`config.mk`:
```
export PLATFORM = ihp-sg13g2
export DESIGN_NAME = apb_regfile_slave
export DESIGN_NICKNAME = d
export VERILOG_FILES = /design/src/rtl/apb_pkg.sv /design/src/rtl/apb_byte_merge.sv /design/src/rtl/apb_regfile_slave.sv
export SDC_FILE = /design/constraint.sdc
export NUM_CORES = 1
export LEC_CHECK = 0
export BUFFER_PORTS_ARGS = -buffer_cell sg13g2_buf_2
export CAP_MARGIN = 20
export CELL_PAD_IN_SITES_DETAIL_PLACEMENT = 1
export CELL_PAD_IN_SITES_GLOBAL_PLACEMENT = 1
export CORE_MARGIN = 18
export CORE_UTILIZATION = 36
export DETAILED_ROUTE_END_ITERATION = 8
export PLACE_DENSITY_LB_ADDON = 0.08
export SYNTH_ARGS = -nofsm -noshare
export SYNTH_HDL_FRONTEND = slang
export SYNTH_SLANG_ARGS = --single-unit
export TNS_END_PERCENT = 10
```
`constraint.sdc`:
```
create_clock -name PCLK -period 1.3 [get_ports PCLK]
set_input_delay 0.065 -clock PCLK [delete_from_list [all_inputs] [get_ports PCLK]]
set_output_delay 0.065 -clock PCLK [all_outputs]
set_load 0.01 [all_outputs]
```
`src/rtl/apb_pkg.sv`:
```
// Shared APB definitions: bus widths, completer FSM encoding and address decode helper.
package apb_pkg;

    localparam int APB_ADDR_W = 32;
    localparam int APB_DATA_W = 32;
    localparam int APB_STRB_W = 4;

    typedef enum logic {
        ST_IDLE   = 1'b0,
        ST_ACCESS = 1'b1
    } apb_state_e;

    // Word index of a byte address; only the low byte of PADDR is decoded.
    function automatic logic [5:0] reg_index(input logic [APB_ADDR_W-1:0] addr);
        return addr[7:2];
    endfunction

endpackage

```
`src/rtl/apb_byte_merge.sv`:
```
// Combinational byte-lane merge: lanes with strb set take wdata, the rest keep old_data.
module apb_byte_merge
    import apb_pkg::*;
(
    input  logic [APB_DATA_W-1:0] old_data,
    input  logic [APB_DATA_W-1:0] wdata,
    input  logic [APB_STRB_W-1:0] strb,
    output logic [APB_DATA_W-1:0] new_data
);

    always_comb begin
        // NOTE: assigning a full default first keeps this block free of inferred latches.
        new_data = old_data;
        for (int b = 0; b < APB_STRB_W; b++) begin
            if (strb[b]) begin
                new_data[8*b +: 8] = wdata[8*b +: 8];
            end
        end
    end

endmodule

```
`src/rtl/apb_regfile_slave.sv`:
```
// APB completer with a bank of 32-bit registers, byte strobes, wait states and
// error reporting; read-only registers return fabric status inputs.
module apb_regfile_slave
    import apb_pkg::*;
#(
    parameter int          NUM_REGS    = 16,
    parameter int          WAIT_CYCLES = 0,
    parameter logic [63:0] RO_MASK     = 64'h0
) (
    input  logic                     PCLK,
    input  logic                     PRESETn,
    input  logic                     PSEL,
    input  logic                     PENABLE,
    input  logic                     PWRITE,
    input  logic [APB_ADDR_W-1:0]    PADDR,
    input  logic [APB_DATA_W-1:0]    PWDATA,
    input  logic [APB_STRB_W-1:0]    PSTRB,
    input  logic [2:0]               PPROT,
    output logic                     PREADY,
    output logic [APB_DATA_W-1:0]    PRDATA,
    output logic                     PSLVERR,
    output logic [32*NUM_REGS-1:0]   reg_q,
    output logic [NUM_REGS-1:0]      wr_pulse,
    input  logic [32*NUM_REGS-1:0]   hw_status
);

    apb_state_e state, state_d;

    logic [3:0]            wait_cnt;
    logic [5:0]            idx_q;
    logic                  write_q;
    logic                  err_q;
    logic [APB_DATA_W-1:0] regs [NUM_REGS];

    logic                  setup;
    logic                  access;
    logic                  complete;
    logic                  do_write;
    logic [5:0]            setup_idx;
    logic                  setup_err;
    logic [APB_DATA_W-1:0] sel_reg;
    logic [APB_DATA_W-1:0] sel_status;
    logic [APB_DATA_W-1:0] merged;

    // Upper address bits and protection are accepted but not decoded.
    logic unused_ok;
    assign unused_ok = ^{PADDR[31:8], PPROT};

    assign setup     = (state == ST_IDLE) && PSEL && !PENABLE;
    assign access    = (state == ST_ACCESS) && PSEL && PENABLE;
    assign complete  = access && (wait_cnt == 4'd0);
    assign do_write  = complete && write_q && !err_q;
    assign setup_idx = reg_index(PADDR);
    assign setup_err = (PADDR[1:0] != 2'b00)
                    || (32'(setup_idx) >= 32'(NUM_REGS))
                    || (PWRITE && RO_MASK[setup_idx]);

    always_ff @(posedge PCLK or negedge PRESETn) begin
        if (!PRESETn) begin
            state <= ST_IDLE;
        end else begin
            // NOTE: sequential state uses non-blocking assignments so every flop samples pre-edge values.
            state <= state_d;
        end
    end

    always_comb begin
        state_d = state;
        case (state)
            ST_IDLE: begin
                if (setup) begin
                    state_d = ST_ACCESS;
                end
            end
            ST_ACCESS: begin
                if (!PSEL || complete) begin
                    state_d = ST_IDLE;
                end
            end
            default: state_d = ST_IDLE;
        endcase
    end

    always_ff @(posedge PCLK or negedge PRESETn) begin
        if (!PRESETn) begin
            wait_cnt <= 4'd0;
            idx_q    <= 6'd0;
            write_q  <= 1'b0;
            err_q    <= 1'b0;
        end else if (setup) begin
            wait_cnt <= 4'(WAIT_CYCLES);
            idx_q    <= setup_idx;
            write_q  <= PWRITE;
            err_q    <= setup_err;
        end else if (access && (wait_cnt != 4'd0)) begin
            wait_cnt <= wait_cnt - 4'd1;
        end
    end

    // Mux-based select tolerates captured indices beyond NUM_REGS (errored accesses).
    always_comb begin
        sel_reg    = '0;
        sel_status = '0;
        for (int i = 0; i < NUM_REGS; i++) begin
            if (idx_q == 6'(i)) begin
                sel_reg    = regs[i];
                sel_status = hw_status[32*i +: 32];
            end
        end
    end

    apb_byte_merge u_merge (
        .old_data (sel_reg),
        .wdata    (PWDATA),
        .strb     (PSTRB),
        .new_data (merged)
    );

    always_ff @(posedge PCLK or negedge PRESETn) begin
        if (!PRESETn) begin
            // NOTE: the bank is plain flops with a defined reset value, so it is cleared here rather than left as RAM.
            for (int i = 0; i < NUM_REGS; i++) begin
                regs[i] <= '0;
            end
            wr_pulse <= '0;
        end else begin
            wr_pulse <= '0;
            for (int i = 0; i < NUM_REGS; i++) begin
                if (do_write && (idx_q == 6'(i))) begin
                    regs[i]     <= merged;
                    wr_pulse[i] <= 1'b1;
                end
            end
        end
    end

    for (genvar g = 0; g < NUM_REGS; g++) begin : g_reg_out
        assign reg_q[32*g +: 32] = regs[g];
    end

    assign PREADY  = complete;
    assign PSLVERR = complete && err_q;

    always_comb begin
        PRDATA = '0;
        if (complete && !write_q && !err_q) begin
            PRDATA = RO_MASK[idx_q] ? sel_status : sel_reg;
        end
    end

endmodule

```
== Yosys cells after proc, flatten, opt, wreduce, memory -nomap -nowiden ==
Memories as Yosys holds them, arrays and structs flattened.
Index checks and enable logic that the tools add are counted.
Cells by class
  bitwise logic cells: 1
  equality and inequality tests: 15
  $add $sub $neg: 1
  mux-type cells: 61
  reductions and logical operators: 40
  order comparisons: 3
Operators by type and width (number)
  two-way mux 32 bit: 34
  == test 6 x 4 -> 1 bit, second input constant: 8
  two-way mux 8 bit: 4
  logical AND 1 bit: 28
  == test 6 x 3 -> 1 bit, second input constant: 4
  two-way mux 1 bit: 20
  less-than comparator 6 x 7 -> 1 bit, second input constant: 2
  == test 6 x 2 -> 1 bit, second input constant: 2
  two-way mux 4 bit: 2
  == test 6 x 1 -> 1 bit, second input constant: 1
  >= comparator 6 x 5 -> 1 bit, second input constant: 1
  zero test 6 bit: 1
  zero test 1 bit: 4
  zero test 4 bit: 1
  nonzero test 2 bit: 2
  nonzero test 4 bit: 1
  subtractor 4 x 1 -> 4 bit, second input constant: 1
  logical OR 1 bit: 3
  one-hot mux 1 bit (2 select lines): 1
  NOT 1 bit: 1
Storage, ports and cells
  register bits after elaboration: 541
  memories kept: 2
  memory bits (read-only): 128
  logic and storage cells: 145
Memory list
  (name not given): depth 64, bits a word 1, rd ports 1, clocked after memory_dff 0, write ports 0, RTL line apb_regfile_slave.sv:147  | PRDATA = RO_MASK[idx_q] ? sel_status : sel_reg;
  (name not given): depth 64, bits a word 1, rd ports 1, clocked after memory_dff 0, write ports 0, RTL line apb_regfile_slave.sv:56  | || (PWRITE && RO_MASK[setup_idx]);

== Depth between registers and ports, before layout ==
  depth after elaboration: 19
  mapped depth: 12
  mapped depth without buffers: 7

== Hierarchy ==
From an unflattened synthesis, not the netlist that was laid out.
Second synthesis, totals
  cell total of the unflattened synthesis: 2006
  area total of the unflattened synthesis: 47874.7 µm²
By module, submodules not included
  apb_regfile_slave: times used 1, area an instance 47112.6 µm², cells each 1970
  apb_byte_merge: times used 1, area an instance 762.0 µm², cells each 36

== Least setup slack after synthesis ==
No wires, ideal clock.
  path type: reg-to-reg
  start point: register idx_q[3]
  end point: register regs (netlist bit reg_q[109])
  cell stages (with the launch flop): 11
  setup slack: -0.136 ns
  setup time: 0.122 ns
  data arrival time: 1.314 ns
  cells stage by stage: dfrbpq_1 buf_16 buf_16 buf_4 mux4_1 a22oi_1 nand4_1 o21ai_1 buf_8 buf_8 o21ai_1
On the way
  longest elaborated chain between the ends: 18
  elaborated cells on any way between the ends: 34
  classes of those cells: eq/ne: 15; mux: 17; reduce/logical: 2
RTL lines
  start, declared: RTL line apb_regfile_slave.sv:30  | logic [5:0] idx_q;
  start signal, assigned: RTL line apb_regfile_slave.sv:92  | idx_q <= setup_idx;
  zero test 6 bit: RTL line apb_regfile_slave.sv:105  | if (idx_q == 6'(i)) begin
  two-way mux 32 bit (16 in series): RTL line apb_regfile_slave.sv:105
  two-way mux 8 bit: RTL line apb_byte_merge.sv:15  | if (strb[b]) begin
  end signal, assigned by index: RTL line apb_regfile_slave.sv:130  | regs[i] <= merged;
  end, declared: RTL line apb_regfile_slave.sv:33  | logic [APB_DATA_W-1:0] regs [NUM_REGS];
Several ways; a longest one is shown, not always the timed one.
A chain may end at the register's enable or synchronous reset.

== Worst setup path after layout ==
  start point: register idx_q[3]
  end point: register regs (netlist bit reg_q[204])
Same word-level chain as after synthesis.

==> metrics.yaml <==
outcome:
  outcome: "complete, but fails checks"
  violations: "fanout limit, setup timing"
sta:
  holdWs_ns: 0.0676
  drv_slew: 0
  fmax_mhz: 512
  setup_viol: 561
  worst_pin_slew_ns: 0.365
  fin_crit_ns: 1.95
  rsz0062_at_grt: "yes"
  finClkSkew_ns: 0.0114
  worst_slack_ns: -0.653
  finalHoldViolCount: 0
  slew_headroom: 0.854
  period_share: 1.50
  fanout_violations: 1
global_routing:
  grt_max_degree: 17
  grt_pass1_vias: 28300
  grt_pass1_wl_mm: 280
  antenna_found_initial: 0
  grt_overflow: 0
  grt_use_total: 0.153
detailed_routing:
  firstDrtPassIters: 5
  wl_metal3_mm: 111
  vias: 27200
  metal2Wirelength_mm: 92.4
  routedWlPerCell_um: 50.0
  metal4_length_mm: 5.59
  drc: 0
  wl_mm: 209
  drtIter0Drc: 1650
  final_antenna_net_count: 0
  vias_per_cell: 6.48
worst_setup_path:
  required_ns: 1.52
  slowest_delay_ns: 0.22
  crit_fanout: 7
  crit_family: "buffers and inverters"
  rr_worst_depth: 17
  endpoint_kind: "register"
  cp.buffers_inverters: 11
  start_kind: "register"
  crit_slowest_cell: "dfrbpq_2"
  startpoint: "idx_q[3]"
  r2r_start: "idx_q[3]"
  arrival_ns: 2.17
  path_depth: 17
  worst-setup-path-type: "register to register"
  path_cells: "buf_2 > buf_16 > or2_1 > buf_8 > nor3_2 > buf_8 > buf_8 > buf_8 > a22oi_1 > nand2_1 > buf_1 > buf_1 > buf_1 > buf_1 > nor4_2 > buf_4 > o21ai_1"
power_and_ir_drop:
  max-vdd-ir-drop_v: 0.0207
  power_leakage_nw: 4710
  p_switching_mw: 8.51
  combPwrFrac: 0.126
  seq_power_share: 0.507
  pwr-share-clk: 0.367
  power_density_nw_per_um2: 646
  p_int_mw: 36.4
  switching_share: 0.189
floorplan:
  die_w_um: 414
  start_util: 0.364
  rows: 99
  die_height_um: 414
  tapCellCount: 0
  die_area_sq_um: 171000
  ios: 1150
  core_area_sq_um: 141000
synth:
  yosys.area.top_type_share: 0.516
  synthesis.nets: 3257
  synth.avg_cell_area_sq_um: 19.2
  yosys.cell_count.top_type: "nand2_1"
  synth.area.top_cells: "dfrbpq_1, o21ai_1, nand2_1"
  syn_area_sq_um: 51400
  yosys-top-cells-count: "nand2_1, o21ai_1, dfrbpq_1"
  ys.flop_type: "dfrbpq_1"
  synthDistinctLibCells: 39
  synthCells: 2669
  synth_top_area_cell: "dfrbpq_1"
  ys_warn_count: 1
  seq_area_frac_synth: 0.516
  synth-seq-cells: 541
worst_hold_path:
  min-delay-path-class: "input port to register"
  hold_start: "PWDATA[17]"
  hold_depth: 4
placed_design:
  place.gp.congestion: 0.604
  io_buffers: 610
  dp_hpwl_mm: 173
clock_tree:
  cts_buffers: 85
  insertion_delay_ns: 0.35
  root_buffer: "buf_16"
  htreeDepth: 4
  clock-sinks: 541
  cts_tree: "done"
  clockBufferDepth: 3
  clk_pin_slew_ns: 0.03
cells_and_area:
  regArea_sq_um: 26500
  diodes: 0
  fin_util: 0.493
  drive_above_1_share: 0.349
  multi_input_area_sq_um: 18100
  areaGrowthSynthToFinish_pct: 35.5
  nNetsFinal: 4770
  n_fill_cell: 9273
job:
  max_cap_viol_count: 0
==> per-stage QoR <==
stage	cells	area, sq um	setup TNS, ns	total power, mW	worst slack, ns
after CTS	4170	68800	-240.23	44.5	-0.650
after global placement	3948	61900	-223.84	27.5	-0.610
after detailed placement	3948	61900	-248.52	27.6	-0.657
after floorplan	2669	51500	-25.27	25.5	-0.101
after global routing	4193	69600	-303.17	45.7	-0.751
final	4193	69600	-249.22	44.9	-0.653
==> layout make-up <==
| type | instances | share of cell area |
|---|---|---|
| multi-input cells | 1796 | 0.261 |
| flip-flops and latches | 541 | 0.381 |
| inverters | 33 | 0.00381 |
| repair buffers | 1725 | 0.291 |
| clock buffers | 98 | 0.0636 |
==> power groups by stage <==
stage                     Sequential, mW  Combinational [mW]  Clock, mW
after CTS                           22.8                5.31       16.4
final                               22.8                5.66       16.5
after global placement              22.9                4.59          0
after detailed placement            22.9                4.65          0
after global routing                22.8                5.87       17.1
after floorplan                     22.9                2.59          0
==> layout by cell type, fill, tap and decap left out, types with 12 or more instances in the layout <==
cell type / instances
nor4_2: 15
nand2b_1: 35
mux4_1: 15
a221oi_1: 24
and4_1: 26
a22oi_1: 65
nor3_2: 19
buf_1: 494
nand2_1: 561
nor2_1: 21
nor2_2: 23
a21oi_1: 21
a21o_1: 12
nor2b_2: 17
nand3_1: 47
dlygate4sd3_1: 20
and3_1: 24
dfrbpq_1: 535
inv_1: 14
mux2_1: 123
nor2b_1: 17
and2_1: 13
nand2_2: 35
nand4_1: 90
buf_4: 155
buf_2: 803
buf_8: 216
buf_16: 135
o21ai_1: 553
==> timing repair <==
item / CTS / global route
hold buffers: 19 / 1
setup endpoints to repair: 560 / 562
pin swaps: 116 / 86
setup buffers: 111 / 40
gates resized for setup: 155 / 101
hold endpoints to repair: 18 / 1
==> path summary, 6_finish.rpt <==
kind	endpoint	slack (ns)
worst max-delay path	reg_q[204]	-0.65
worst min-delay path	reg_q[49]	0.07
worst max register to register	reg_q[204]	-0.65
worst min register to register	reg_q[253]	0.30
max in group asynchronous	reg_q[410]	0.18
min in group asynchronous	reg_q[189]	0.41
==> layer usage <==
layer | up-vias | GRT usage | share of wire
Metal5 | - | 0.000277 | 0.0021
Metal3 | 712 | 0.295 | 0.53
Metal4 | 22 | 0.00383 | 0.027
Metal1 | 12800 | - | -
Metal2 | 13600 | 0.315 | 0.44
==> worst reg2reg max path: stages (launching register included) <==
cell      delay, ns
dfrbpq_2       0.22
buf_2          0.13
buf_16         0.09
or2_1          0.08
buf_8          0.08
nor3_2         0.04
buf_8          0.09
buf_8          0.08
buf_8          0.07
a22oi_1        0.12
nand2_1        0.10
buf_1          0.09
buf_1          0.06
buf_1          0.06
buf_1          0.07
nor4_2         0.17
buf_4          0.19
o21ai_1        0.08
==> logic make-up (layout without fill, tap and decap cells) <==
family | Yosys count | after routing | share of synthesized area
flip-flops | 541 | 541 | 0.516
multiplexers | 139 | 139 | 0.0549
AND/OR/NAND/NOR | 975 | 975 | 0.166
AO/OA/AOI/OAI | 682 | 682 | 0.126
buffers and inverters | 332 | 1856 | 0.137
==> flip-flops by register name, indices dropped and copies added (netlist names) <==
| name | cells |
|---|---|
| wait_cnt | 4 |
| state | 1 |
| idx_q | 6 |
| write_q | 1 |
| wr_pulse | 16 |
| err_q | 1 |
| reg_q | 512 |
Power figures use the tool's default switching activity.
